$ cat src/rtl/ttt_pkg.sv
// Shared definitions for the tic-tac-toe turn controller: cell encoding,
// controller states and a one-hot test used on the player cell selections.
package ttt_pkg;

    localparam int NUM_CELLS = 9;

    localparam logic [1:0] CELL_EMPTY = 2'b00;
    localparam logic [1:0] CELL_P1    = 2'b01;
    localparam logic [1:0] CELL_P2    = 2'b10;

    typedef enum logic [1:0] {
        ST_IDLE,
        ST_WAIT_MOVE,
        ST_COMMIT,
        ST_GAME_OVER
    } ctrl_state_t;

    // Zero-hot and multi-hot selections both count as malformed moves.
    function automatic logic is_one_hot(input logic [NUM_CELLS-1:0] v);
        return (v != '0) && ((v & (v - NUM_CELLS'(1))) == '0);
    endfunction

endpackage

$ cat src/rtl/first_empty_cell.sv
// Priority encoder over the packed board: one-hot marker of the lowest-indexed
// empty cell (pos1 wins), plus a flag when no cell is empty.
module first_empty_cell
    import ttt_pkg::*;
(
    input  logic [2*NUM_CELLS-1:0] cells,
    output logic [NUM_CELLS-1:0]   first_empty,
    output logic                   none_empty
);

    logic [NUM_CELLS-1:0] empty_mask;

    for (genvar gi = 0; gi < NUM_CELLS; gi++) begin : g_empty
        assign empty_mask[gi] = (cells[2*gi +: 2] == CELL_EMPTY);
    end

    // Isolating the lowest set bit gives pos1 the highest priority.
    assign first_empty = empty_mask & ~(empty_mask - NUM_CELLS'(1));
    assign none_empty  = (empty_mask == '0);

endmodule

$ cat src/rtl/move_commit_controller.sv
// Turn/board controller: owns the board feeding illegal_move_checker, gates the
// active player's selection to it, commits legal moves and auto-places on timeout.
module move_commit_controller
    import ttt_pkg::*;
#(
    parameter int TURN_CYCLES = 750000000,
    parameter int CNT_W       = $clog2(TURN_CYCLES)
) (
    input  logic       clk,
    input  logic       rst,
    input  logic       start,
    input  logic [8:0] player1_enabler,
    input  logic [8:0] player2_enabler,
    input  logic       confirm,
    input  logic       illegal,
    input  logic       win_detected,
    output logic [8:0] chk_p1_enabler,
    output logic [8:0] chk_p2_enabler,
    output logic [1:0] pos1,
    output logic [1:0] pos2,
    output logic [1:0] pos3,
    output logic [1:0] pos4,
    output logic [1:0] pos5,
    output logic [1:0] pos6,
    output logic [1:0] pos7,
    output logic [1:0] pos8,
    output logic [1:0] pos9,
    output logic       turn,
    output logic [3:0] moves_made,
    output logic       illegal_flag,
    output logic       timeout_flag,
    output logic       game_over,
    output logic       busy
);

    localparam logic [CNT_W-1:0] TIMER_LAST = CNT_W'(TURN_CYCLES - 1);

    ctrl_state_t                state_q, state_d;
    logic [2*NUM_CELLS-1:0]     board_q, board_d;
    logic                       turn_q, turn_d;
    logic [3:0]                 moves_q, moves_d;
    logic [CNT_W-1:0]           timer_q, timer_d;
    logic [NUM_CELLS-1:0]       cell_q, cell_d;
    logic                       illegal_flag_q, illegal_flag_d;
    logic                       timeout_flag_q, timeout_flag_d;

    logic [NUM_CELLS-1:0]       active_sel;
    logic [NUM_CELLS-1:0]       auto_cell;
    logic                       no_empty_cell;
    logic                       legal;
    logic                       timed_out;

    first_empty_cell u_first_empty (
        .cells       (board_q),
        .first_empty (auto_cell),
        .none_empty  (no_empty_cell)
    );

    assign active_sel = turn_q ? player2_enabler : player1_enabler;
    assign legal      = confirm && is_one_hot(active_sel) && !illegal;
    assign timed_out  = (timer_q == TIMER_LAST);

    always_comb begin
        state_d        = state_q;
        board_d        = board_q;
        turn_d         = turn_q;
        moves_d        = moves_q;
        timer_d        = timer_q;
        cell_d         = cell_q;
        illegal_flag_d = 1'b0;
        timeout_flag_d = 1'b0;

        case (state_q)
            ST_IDLE, ST_GAME_OVER: begin
                if (start) begin
                    board_d = '0;
                    turn_d  = 1'b0;
                    moves_d = 4'd0;
                    timer_d = '0;
                    state_d = ST_WAIT_MOVE;
                end
            end

            ST_WAIT_MOVE: begin
                if (win_detected) begin
                    state_d = ST_GAME_OVER;
                end else begin
                    timer_d = timed_out ? timer_q : timer_q + 1'b1;
                    if (legal) begin
                        cell_d  = active_sel;
                        state_d = ST_COMMIT;
                    end else begin
                        illegal_flag_d = confirm;
                        // A rejected confirm on the last cycle still lets the auto-placement through.
                        if (timed_out && !no_empty_cell) begin
                            cell_d         = auto_cell;
                            timeout_flag_d = 1'b1;
                            state_d        = ST_COMMIT;
                        end
                    end
                end
            end

            ST_COMMIT: begin
                for (int i = 0; i < NUM_CELLS; i++) begin
                    if (cell_q[i]) begin
                        board_d[2*i +: 2] = turn_q ? CELL_P2 : CELL_P1;
                    end
                end
                moves_d = moves_q + 4'd1;
                turn_d  = ~turn_q;
                timer_d = '0;
                state_d = (moves_q == 4'd8) ? ST_GAME_OVER : ST_WAIT_MOVE;
            end

            default: state_d = ST_IDLE;
        endcase
    end

    always_ff @(posedge clk or posedge rst) begin
        if (rst) begin
            state_q        <= ST_IDLE;
            board_q        <= '0;
            turn_q         <= 1'b0;
            moves_q        <= 4'd0;
            timer_q        <= '0;
            cell_q         <= '0;
            illegal_flag_q <= 1'b0;
            timeout_flag_q <= 1'b0;
        end else begin
            state_q        <= state_d;
            board_q        <= board_d;
            turn_q         <= turn_d;
            moves_q        <= moves_d;
            timer_q        <= timer_d;
            cell_q         <= cell_d;
            illegal_flag_q <= illegal_flag_d;
            timeout_flag_q <= timeout_flag_d;
        end
    end

    // The idle player's selection is masked so it can never provoke illegal.
    assign chk_p1_enabler = turn_q ? '0 : player1_enabler;
    assign chk_p2_enabler = turn_q ? player2_enabler : '0;

    assign pos1 = board_q[1:0];
    assign pos2 = board_q[3:2];
    assign pos3 = board_q[5:4];
    assign pos4 = board_q[7:6];
    assign pos5 = board_q[9:8];
    assign pos6 = board_q[11:10];
    assign pos7 = board_q[13:12];
    assign pos8 = board_q[15:14];
    assign pos9 = board_q[17:16];

    assign turn         = turn_q;
    assign moves_made   = moves_q;
    assign illegal_flag = illegal_flag_q;
    assign timeout_flag = timeout_flag_q;
    assign game_over    = (state_q == ST_GAME_OVER);
    assign busy         = (state_q == ST_WAIT_MOVE) || (state_q == ST_COMMIT);

endmodule

$ cat config.mk
export PLATFORM = asap7
export DESIGN_NAME = move_commit_controller
export DESIGN_NICKNAME = d
export VERILOG_FILES = /design/src/rtl/ttt_pkg.sv /design/src/rtl/first_empty_cell.sv /design/src/rtl/move_commit_controller.sv
export SDC_FILE = /design/constraint.sdc
export NUM_CORES = 1
export LEC_CHECK = 0
export BUFFER_PORTS_ARGS = -buffer_cell BUFx2_ASAP7_75t_R
export CELL_PAD_IN_SITES_DETAIL_PLACEMENT = 0
export CELL_PAD_IN_SITES_GLOBAL_PLACEMENT = 1
export CORE_MARGIN = 1
export CORE_UTILIZATION = 50
export CORNER = WC
export CTS_CLUSTER_DIAMETER = 15
export DETAILED_ROUTE_END_ITERATION = 16
export PLACE_DENSITY_LB_ADDON = 0.05
export SETUP_SLACK_MARGIN = 2.0
export SKIP_CTS_REPAIR_TIMING = 1
export SLEW_MARGIN = 20
export SYNTH_ARGS = -nofsm -noshare
export SYNTH_HDL_FRONTEND = slang
export SYNTH_SLANG_ARGS = --single-unit
$ cat constraint.sdc
# times in ps, capacitances in fF
create_clock -name clk -period 1440 [get_ports clk]
set_input_delay 360 -clock clk [delete_from_list [all_inputs] [get_ports clk]]
set_output_delay 360 -clock clk [all_outputs]
set_load 2 [all_outputs]
# Yosys cells after proc, flatten, opt, wreduce, memory -nomap -nowiden
# Index checks and enable logic that the tools add are counted.
[totals]
register_bits = 66
latchBits = 0
mem_bits_rw = 0
romBits = 0
in_bits = 24
out_inout_bits = 45
wordCells = 117
memories = 0
[op_classes]
addsub = 4
mul = 0
div_mod_pow = 0
order_cmp = 0
eq_ne = 18
shifts = 0
mux = 38
bitwise = 5
n_reduce_logical = 36
[ops]
columns = ["op", "n"]
rows = [
  ["30-bit 2-to-1 mux", 3],
  ["30-bit case mux with 3 select lines", 1],
  ["9-bit 2-to-1 mux", 5],
  ["18-bit case mux with 2 select lines", 1],
  ["3-bit AND reduction", 11],
  ["30-bit by 1-bit adder with 30-bit output, second input constant", 1],
  ["30-bit equality test, second input constant", 1],
  ["2-bit 2-to-1 mux", 15],
  ["2-bit inequality test, second input constant", 12],
  ["2-bit zero test", 10],
  ["9-bit AND", 2],
  ["9-bit zero test", 2],
  ["18-bit 2-to-1 mux", 1],
  ["9-bit by 1-bit subtractor with 9-bit output, second input constant", 2],
  ["9-bit inverter", 1],
  ["9-bit nonzero test", 1],
  ["1-bit 2-to-1 mux", 8],
  ["4-bit case mux with 2 select lines", 1],
  ["2-bit case mux with 3 select lines", 1],
  ["4-bit by 1-bit adder with 4-bit output, second input constant", 1],
  ["2-bit equality test, second input constant", 2],
  ["4-bit equality test, second input constant", 1],
  ["1-bit logical AND", 4],
  ["4-bit 2-to-1 mux", 1],
  ["9 further kinds", 13],
]

# Depth between registers and ports, before layout
# Gate-level depths: netlist of the first run.
[logic_depth]
word_depth = 10
mapped_depth = 10
mapped_depth_nobuf = 7

# By module
# A second synthesis of the first run with hierarchy kept.
[unflattened]
cells_unflattened = 418
area_unflattened_um2 = 58.626
[by_module_without_submodules]
columns = ["module", "n_inst", "cells_each", "area_per_inst_um2", "seq_area_each_um2"]
rows = [
  ["move_commit_controller", 1, 388, 55.725, 25.019],
  ["first_empty_cell", 1, 30, 2.901, 0.000],
]

# Least setup slack after synthesis of the first run
# Ideal clock, no wire load.
[synth_timing]
kind = "input-to-reg"
startpoint = "input player1_enabler[5]"
endpoint = "register cell_q[6]"
setup_time_ps = 36.0
arrival_ps = 741.3
required_ps = 1404.0
setup_slack_ps = 662.8
path_stages = 8
n_path_buf = 1
path_cell_list = "AND2x4 > AO21x1 > OR3x1 > OR4x1 > AOI211x1 > BUFx6f > OR3x1 > AND4x2"
[synth_via]
elab_chain_len = 9
word_cells_on_any_way = 11
cone_classes = "add/sub: 1; mux: 2; bitwise: 1; reduce/logical: 7"
[synth_lines]
columns = ["element", "line", "rtl"]
rows = [
  ["start: declaration", "move_commit_controller.sv:12", "input logic [8:0] player1_enabler,"],
  ["9-bit 2-to-1 mux *", "move_commit_controller.sv:59", "assign active_sel = turn_q ? player2_enabler : player1_enabler;"],
  ["9-bit by 1-bit subtractor with 9-bit output", "ttt_pkg.sv:20", "return (v != '0) && ((v & (v - NUM_CELLS'(1))) == '0);"],
  ["9-bit AND", "ttt_pkg.sv:20", ""],
  ["9-bit zero test", "ttt_pkg.sv:20", ""],
  ["1-bit logical AND *", "ttt_pkg.sv:20", ""],
  ["1-bit logical AND * (2 in a row)", "move_commit_controller.sv:60", "assign legal = confirm && is_one_hot(active_sel) && !illegal;"],
  ["2-bit nonzero test (no line)", "n/a", ""],
  ["3-bit AND reduction (no line)", "n/a", ""],
  ["end signal: assignment", "move_commit_controller.sv:136", "cell_q <= cell_d;"],
  ["end: declaration", "move_commit_controller.sv:43", "logic [NUM_CELLS-1:0] cell_q, cell_d;"],
]
# Every way passes the cells marked *; elsewhere a longest branch is shown, timed or not.
# A chain may end at the register's enable or synchronous reset.

# Worst setup path in the final report of the first run
[layout_timing]
startpoint = "register turn_q (netlist: turn)"
endpoint = "output chk_p2_enabler[8]"
[layout_via]
elab_chain_len = 1
[layout_lines]
columns = ["element", "line", "rtl"]
rows = [
  ["start: declaration", "move_commit_controller.sv:40", "logic turn_q, turn_d;"],
  ["start signal: assignment", "move_commit_controller.sv:133", "turn_q <= turn_d;"],
  ["9-bit 2-to-1 mux", "move_commit_controller.sv:144", "assign chk_p2_enabler = turn_q ? player2_enabler : '0;"],
  ["end: declaration", "move_commit_controller.sv:18", "output logic [8:0] chk_p2_enabler,"],
]
# Every way passes these cells.

==> impl_metrics.json, run 1 <==
{
  "vias": 4407,
  "globalRouteTotalUtil_pct": 9.03,
  "placed_cell_area_um2": 67.4,
  "hold_viol": 0,
  "coreArea_um2": 117,
  "cts.reportedPaths.clkPinSlew_ps": 35,
  "viasPerCell": 6.95,
  "gr-total-overflow": 0,
  "clock-root-buffer": "BUFx4",
  "areaGrowthSynthToFinish_pct": 16.2,
  "final_cell_mix": "BUFx2 (70), DFFASRHQNx1 (66), TIEHIx1 (66)",
  "period_needed_ps": 818,
  "wl_per_cell_um": 1.93,
  "die_y_um": 12.9,
  "dieArea_um2": 167,
  "period_share_pct": 56.8,
  "fin_cells": 634,
  "syn_area_um2": 59.7,
  "final_util_pct": 59.2,
  "n_antenna_cell": 0,
  "path_max_fanout": 20,
  "yosysWarningCount": 1,
  "ys_seq_area_share_pct": 41.9,
  "final_common_cell": "BUFx2",
  "first_global_vias": 4097,
  "crit_arrival_ps": 458,
  "dpl.cell_count": 618,
  "cts_buffers": 9,
  "slew_headroom_pct": 29.0,
  "grt_pass1_wl_um": 1940,
  "drtPass1Iterations": 4,
  "layout-drive-gt1-share_pct": 31.6,
  "cts_tree": "done",
  "power_density_nw_per_um2": 1770,
  "min_path_type": "flip-flop to flip-flop",
  "outcome": "finished clean",
  "synth_area_per_cell_um2": 0.138,
  "fin_skew_ps": 5.85,
  "gp_congestion": 0.551,
  "async_flop_share_pct": 100,
  "htree_levels": 3,
  "fmax_mhz": 1220,
  "cp.required_ps": 1080,
  "cp-end-kind": "output pin",
  "ir_drop_mv": 1.07,
  "postSynthCellCount": 434,
  "dpl.hpwl_um": 901,
  "tightest_slew_ps": 227,
  "drc_errors": 0,
  "grt_max_degree": 40,
  "p_leak_nw": 744,
  "fin_area_um2": 69.4,
  "fp.dieW_um": 12.9,
  "insertion_delay_ps": 92,
  "fin_nets": 573,
  "clk_path_buf_depth": 2,
  "ys.flop_type": "DFFASRHQNx1",
  "wl_um": 1220,
  "io_pins": 69,
  "drt_iter0_drc": 95,
  "post-place-ws_ps": 625,
  "maxSlewViolCount": 0,
  "fp-row-count": 40,
  "finalSetupViolations": 0,
  "cap_violations": 0,
  "start_util_pct": 51.0,
  "numPortBuffers": 68,
  "yosys.cell_types.count": 40,
  "tns_ps": 0,
  "synth_seq_cells": 66,
  "cp-start-kind": "flip-flop",
  "setup_ws_ps": 622,
  "detail-route-antenna-nets": 0,
  "cts.sink_count": 66,
  "crit_type": "flip-flop to output pin",
  "rsz0062_at_grt": "false"
}
-- synthesized netlist by cell type, types with 4 or more instances --
library cell   n  area share, %
NAND2x1       14            2.0
OAI21x1       15            2.9
XOR2x2         4            1.1
OA21x2        20            3.4
OA211x2        6            1.2
AOI21x1        4           0.78
NOR2x1        10            1.5
OR2x2         13            1.9
AO21x1        20            2.9
AND3x1        19            2.8
OAI22x1       18            4.4
AND2x4         4           0.98
AO32x1         7            1.4
BUFx2         25            3.1
AND5x1         6            1.2
OR3x1         28            4.1
AND2x2        29            4.2
XNOR2x2        5            1.3
INVx1         62            4.5
DFFASRHQNx1   66             42
OR4x1         16            2.7
AND4x1        13            2.2
-- final timing paths --
kind                                     endpoint  depth (start not counted)           from  slack, ps
worst min-delay path                moves_made[3]                          1  moves_made[3]         81
max in group asynchronous               cell_q[0]                          3            rst        938
min in group asynchronous              board_q[8]                          2            rst        308
worst min register to register      moves_made[3]                          1  moves_made[3]         81
worst max-delay path            chk_p2_enabler[8]                          3           turn        622
worst max register to register          cell_q[6]                          8           turn        747
-- metal layers --
layer	routed length, um	global-route usage (%)
M2	446	19.7
M7	0	0
M4	86	2.41
M5	52	2.98
M3	637	19.1
M6	0	0
-- area by class of cell --
| cell class | instances | area [um^2] |
|---|---|---|
| inverter | 63 | 2.80 |
| tap | 80 | 2.33 |
| timing repair buffer | 70 | 5.10 |
| sequential | 66 | 25.0 |
| tie | 66 | 2.89 |
| clock inverter | 3 | 0.306 |
| clock buffer | 13 | 1.74 |
| fill | 678 | 47.8 |
| multi-input combinational | 273 | 29.2 |
-- critical path, cell delays in order, from the launching register on --
cell and delay (ps):
DFFASRHQNx1 176, INVx2 93, AND2x2 60, BUFx2 35
-- flip-flops by register name, indices dropped and copies added, names as in the netlist --
name,count
illegal_flag,1
timer_q,30
turn,1
cell_q,9
state_q,2
board_q,18
moves_made,4
timeout_flag,1
-- through the flow --
step                hold slack [ps]  power [W]
floorplan                      79.1  0.0000815
global placement               82.0  0.0000883
detailed placement             82.9  0.0000885
CTS                            82.5   0.000124
global route                   86.4   0.000128
finish                         81.5   0.000123
-- where the power goes --
part,internal [W],switching [W],leakage [nW]
clock network,0.0000189,0.0000166,37.1
logic,0.0000221,0.0000300,585
registers,0.0000294,0.00000534,121
total,0.0000704,0.0000520,744
-- cells by family after synthesis --
group	count (synthesis)	share of synthesized area (%)
buf+inv	94	9.15
other cells	1	0.0732
simple gates	160	25.5
fa+ha+maj	1	0.220
xor+xnor	9	2.42
flops	66	41.9
compound gates	103	20.8
No activity file was read; power rests on OpenSTA's default activity.
==> inputs of run 2 (changes only) <==
--- a/config.mk
+++ b/config.mk
@@ -9,7 +9,7 @@
 export CELL_PAD_IN_SITES_DETAIL_PLACEMENT = 0
 export CELL_PAD_IN_SITES_GLOBAL_PLACEMENT = 1
 export CORE_MARGIN = 1
-export CORE_UTILIZATION = 50
+export CORE_UTILIZATION = 46
 export CORNER = WC
 export CTS_CLUSTER_DIAMETER = 15
 export DETAILED_ROUTE_END_ITERATION = 16
==> constraint.sdc (replaced) <==
# times in ps, capacitances in fF
create_clock -name clk -period 830 [get_ports clk]
set_input_delay 207.5 -clock clk [delete_from_list [all_inputs] [get_ports clk]]
set_output_delay 207.5 -clock clk [all_outputs]
set_load 2 [all_outputs]
==> run 2 against run 1 <==
  * Sequential share of layout area up 0.11 points
  * Total power rose by 66%
  * Setup slack got worse by 460 ps
  * Global-route usage down 0.28 points
  * Flip-flop and latch count unchanged
  * Non-clock buffer count grew 1
  * First-iteration DRC count is the same
  * Hold slack better by 0.56 ps
  * Die area rose by 7.3%
==> impl_metrics.json, run 2 (synthesis results as in run 1) <==
{
  "tns_ps": 0,
  "first_global_vias": 4142,
  "wl_um": 1240,
  "setup_ws_ps": 166,
  "dieArea_um2": 179,
  "rr_startpoint": "turn",
  "n_antenna_cell": 0,
  "gp_congestion": 0.537,
  "top_register": "timer_q",
  "die_y_um": 13.4,
  "hold_depth": 1,
  "fin_nets": 574,
  "r2r_slack_ps": 166,
  "wl_per_cell_um": 1.95,
  "rr_worst_depth": 8,
  "period_share_pct": 80.1,
  "r2r-end": "cell_q[6]",
  "drt_iter0_drc": 95,
  "cp-start-kind": "flip-flop",
  "largest_reg_flops": 30,
  "hold_end": "moves_made[3]",
  "p_leak_nw": 736,
  "hp-start": "moves_made[3]",
  "clock-root-buffer": "BUFx4",
  "areaGrowthSynthToFinish_pct": 15.8,
  "grt_max_degree": 46,
  "fp-row-count": 41,
  "insertion_delay_ps": 91,
  "final_cell_mix": "BUFx2 (75), DFFASRHQNx1 (66), TIEHIx1 (66)",
  "drtPass1Iterations": 3,
  "cp.required_ps": 893,
  "numPortBuffers": 68,
  "grt_busiest_layer": "M3",
  "tightest_slew_ps": 231,
  "gr-total-overflow": 0,
  "start_util_pct": 47.6,
  "period_needed_ps": 664,
  "report.power.total_w": 0.000205,
  "layout-drive-gt1-share_pct": 31.7,
  "viasPerCell": 6.88,
  "m3_usage_pct": 18.7,
  "cp-end-kind": "flip-flop",
  "detail-route-antenna-nets": 0,
  "top_regs": "timer_q (30), board_q (18), cell_q (9)",
  "min_path_type": "flip-flop to flip-flop",
  "cts.reportedPaths.clkPinSlew_ps": 32,
  "grt_pass1_wl_um": 2000,
  "path_max_fanout": 20,
  "crit_arrival_ps": 727,
  "coreArea_um2": 126,
  "critPathLaunch": "turn",
  "maxSlewViolCount": 0,
  "cts_tree": "done",
  "fp.dieW_um": 13.4,
  "io_pins": 69,
  "cts_buffers": 9,
  "clk_path_buf_depth": 2,
  "dpl.hpwl_um": 938,
  "fin_skew_ps": 6.31,
  "fmax_mhz": 1510,
  "hold_viol": 0,
  "post-place-ws_ps": 171,
  "cap_violations": 0,
  "finalSetupViolations": 0,
  "power_density_nw_per_um2": 2960,
  "globalRouteTotalUtil_pct": 8.76,
  "cts.sink_count": 66,
  "drc_errors": 0,
  "final_util_pct": 55.1,
  "grtUsagem4_pct": 1.76,
  "ir_drop_mv": 1.19,
  "slew_headroom_pct": 27.8,
  "rsz0062_at_grt": "false",
  "htree_levels": 3,
  "use_m2_pct": 18.2,
  "crit_type": "flip-flop to flip-flop",
  "final_common_cell": "BUFx2",
  "outcome": "finished clean",
  "vias": 4380
}
run 2: final cells by class:
class / count / area (um^2)
tie cells: 66 / 2.89
clock buffers: 15 / 1.62
well taps: 82 / 2.39
inverters: 63 / 2.80
clock inverters: 1 / 0.0729
multi-input cells: 273 / 29.2
repair buffers: 71 / 5.18
flip-flops and latches: 66 / 25.0
fillers: 752 / 56.4
run 2: how the worst max path moves through the flow:
stage                     end  slack (ps)  cells after the start
floorplan           cell_q[6]         205                      8
global placement    cell_q[6]         180                      8
detailed placement  cell_q[6]         171                      8
CTS                 cell_q[6]         170                      8
global route        cell_q[6]         146                      8
finish              cell_q[6]         166                      8
run 2: worst max-delay path, cell delays in order (launching register included):
cell         delay (ps)
DFFASRHQNx1         170
INVx2                90
AO21x1               62
OR3x1                59
OR4x1                67
AOI211x1             23
BUFx2                70
OR3x1                41
AND4x2               48
run 2: through the flow:
stage               instances  hold WS [ps]  instance area [um^2]
detailed placement        621          83.2                  67.5
floorplan                 499          79.1                  62.6
global route              637          84.5                  69.2
CTS                       637          83.0                  69.2
finish                    637          82.0                  69.2
global placement          621          81.7                  67.5
run 2: routing by layer:
layer  part of all wire (%)  wire length [um]
M3                       53               658
M6                        0                 0
M7                        0                 0
M2                       36               449
M5                      5.5                68
M4                      5.0                62
run 2: report_power, final:
part	switching, W	internal [W]
Combinational	0.0000524	0.0000385
Clock	0.0000255	0.0000271
Sequential	0.00000922	0.0000511
Total	0.0000871	0.000117
==> inputs of run 3 (changes only) <==
==> constraint.sdc (replaced) <==
# times in ps, capacitances in fF
create_clock -name clk -period 620 [get_ports clk]
set_input_delay 155 -clock clk [delete_from_list [all_inputs] [get_ports clk]]
set_output_delay 155 -clock clk [all_outputs]
set_load 2 [all_outputs]
==> run 3 against run 2 <==
  * Cell count grew 1.7%
  * Flip-flop and latch count is the same
  * Non-clock buffer count grew 11
  * First-iteration DRC count shrank 38%
  * Critical path depth grew 1
  * Sequential share of layout area shrank 0.50 points
  * Critical path type unchanged
  * Largest power group unchanged
==> impl_metrics.json, run 3 (synthesis results as in run 1) <==
{
  "power_density_nw_per_um2": 4010,
  "viasPerCell": 6.90,
  "outcome": "finished clean",
  "hold_depth": 1,
  "critPathMaxStageDelay_ps": 131,
  "die_y_um": 13.4,
  "r2r_slack_ps": 41,
  "tightest_slew_ps": 232,
  "whs_ps": 81.4,
  "slew_headroom_pct": 27.6,
  "largest_reg_flops": 30,
  "rsz0062_at_grt": "false",
  "r2r-end": "cell_q[6]",
  "final_cell_mix": "BUFx2 (81), DFFASRHQNx1 (66), TIEHIx1 (66)",
  "coreArea_um2": 126,
  "fin_nets": 585,
  "detail-route-antenna-nets": 0,
  "top_register": "timer_q",
  "maxSlewViolCount": 0,
  "cts.reportedPaths.clkPinSlew_ps": 32,
  "cts_tree": "done",
  "tns_ps": 0,
  "areaGrowthSynthToFinish_pct": 17.4,
  "fp-row-count": 41,
  "first_global_vias": 4164,
  "crit_path_top_delay_cell": "DFFASRHQNx1",
  "clock-root-buffer": "BUFx4",
  "wl_um": 1270,
  "insertion_delay_ps": 92,
  "drtPass1Iterations": 3,
  "start_util_pct": 47.6,
  "finalSetupViolations": 0,
  "fillers": 704,
  "hold_viol": 0,
  "period_share_pct": 93.4,
  "vias": 4474,
  "critPathLaunch": "turn",
  "grt_pass1_wl_um": 2000,
  "dpl.cell_count": 632,
  "drc_errors": 0,
  "fin_skew_ps": 6.85,
  "cts_buffers": 9,
  "rr_worst_depth": 9,
  "fp.dieW_um": 13.4,
  "dpl.hpwl_um": 958,
  "p_leak_nw": 755,
  "layout-drive-gt1-share_pct": 33.0,
  "grt_max_degree": 38,
  "top_regs": "timer_q (30), board_q (18), cell_q (9)",
  "hold_end": "moves_made[3]",
  "cp-start-kind": "flip-flop",
  "numPortBuffers": 68,
  "dieArea_um2": 179,
  "cap_violations": 0,
  "cp_num_buf_inv": 2,
  "cts.sink_count": 66,
  "final_common_cell": "BUFx2",
  "cp_common_cell": "OR3x1",
  "n_antenna_cell": 0,
  "gp_congestion": 0.560,
  "multi_input_area_um2": 29.2,
  "cp_cell_sequence": "BUFx2 -> OR3x1 -> OA21x2 -> OR2x2 -> OR4x1 -> AOI211x1 -> BUFx3 -> OR3x1 -> AND4x2",
  "cp-end-kind": "flip-flop",
  "min_path_type": "flip-flop to flip-flop",
  "htree_levels": 3,
  "cp.required_ps": 685,
  "globalRouteTotalUtil_pct": 8.74,
  "io_pins": 69,
  "seqCellArea_um2": 25.0,
  "wl_per_cell_um": 1.96,
  "clk_path_buf_depth": 2,
  "gr-total-overflow": 0,
  "crit_type": "flip-flop to flip-flop",
  "drt_iter0_drc": 59,
  "crit_arrival_ps": 645,
  "fin_cells": 648,
  "period_needed_ps": 579,
  "hp-start": "moves_made[3]",
  "rr_startpoint": "turn",
  "path_delay_family": "simple AND/OR/NAND/NOR gates",
  "ir_drop_mv": 1.90,
  "path_max_fanout": 17,
  "fmax_mhz": 1730
}
[run 3: changes by cell type in the layout (fill, tap and decap cells not counted)]
cell    before  now
INVx3        2    3
BUFx5        0    1
BUFx10       2    1
BUFx2       75   81
INVx5        0    1
BUFx3        0    1
BUFx8        0    2
[run 3: final cells by class]
cell class,count,area share [%]
Clock buffer,13,2.20
Clock inverter,3,0.353
Inverter,63,3.99
Multi-Input combinational cell,273,41.7
Sequential cell,66,35.7
Tap cell,82,3.41
Tie cell,66,4.12
Timing Repair Buffer,82,8.61
[run 3: worst max path at each step]
stage / to / cells after the start
detailed placement: cell_q[6] / 9
global placement: cell_q[6] / 9
finish: cell_q[6] / 9
CTS: cell_q[6] / 9
floorplan: cell_q[6] / 8
global route: cell_q[6] / 9
[run 3: where the power goes]
part	leakage, nW	internal (W)	switching (W)
registers	121	0.0000684	0.00000807
clock network	30.5	0.0000372	0.0000360
logic	603	0.0000543	0.0000764
total	755	0.000160	0.000120
[run 3: layer usage]
| metal | routed length [um] | share of wire, % | global-route usage (%) | up-vias |
|---|---|---|---|---|
| M4 | 71 | 5.6 | 1.85 | 70 |
| M3 | 677 | 53 | 19.0 | 204 |
| M2 | 458 | 36 | 18.1 | 2504 |
| M1 | - | - | - | 1696 |
| M7 | 0 | 0 | 0 | - |
| M5 | 61 | 4.8 | 3.66 | 0 |
| M6 | 0 | 0 | 0 | 0 |
[run 3: per-stage QoR]
step | area, um^2 | total power [W] | worst slack, ps | util [%]
after floorplan | 62.6 | 0.000188 | 47.8 | -
after global placement | 68.4 | 0.000209 | 45.9 | 54.4
after detailed placement | 68.4 | 0.000210 | 40.7 | 54.4
after CTS | 70.1 | 0.000282 | 42.2 | 55.9
after global routing | 70.1 | 0.000293 | 22.5 | 55.9
final | 70.1 | 0.000281 | 40.9 | 55.9
[run 3: worst register-to-register path, stage delays in order, from the launching register on]
cell and delay (ps):
DFFASRHQNx1 131, BUFx2 68, OR3x1 50, OA21x2 29
OR2x2 41, OR4x1 67, AOI211x1 25, BUFx3 56
OR3x1 40, AND4x2 48
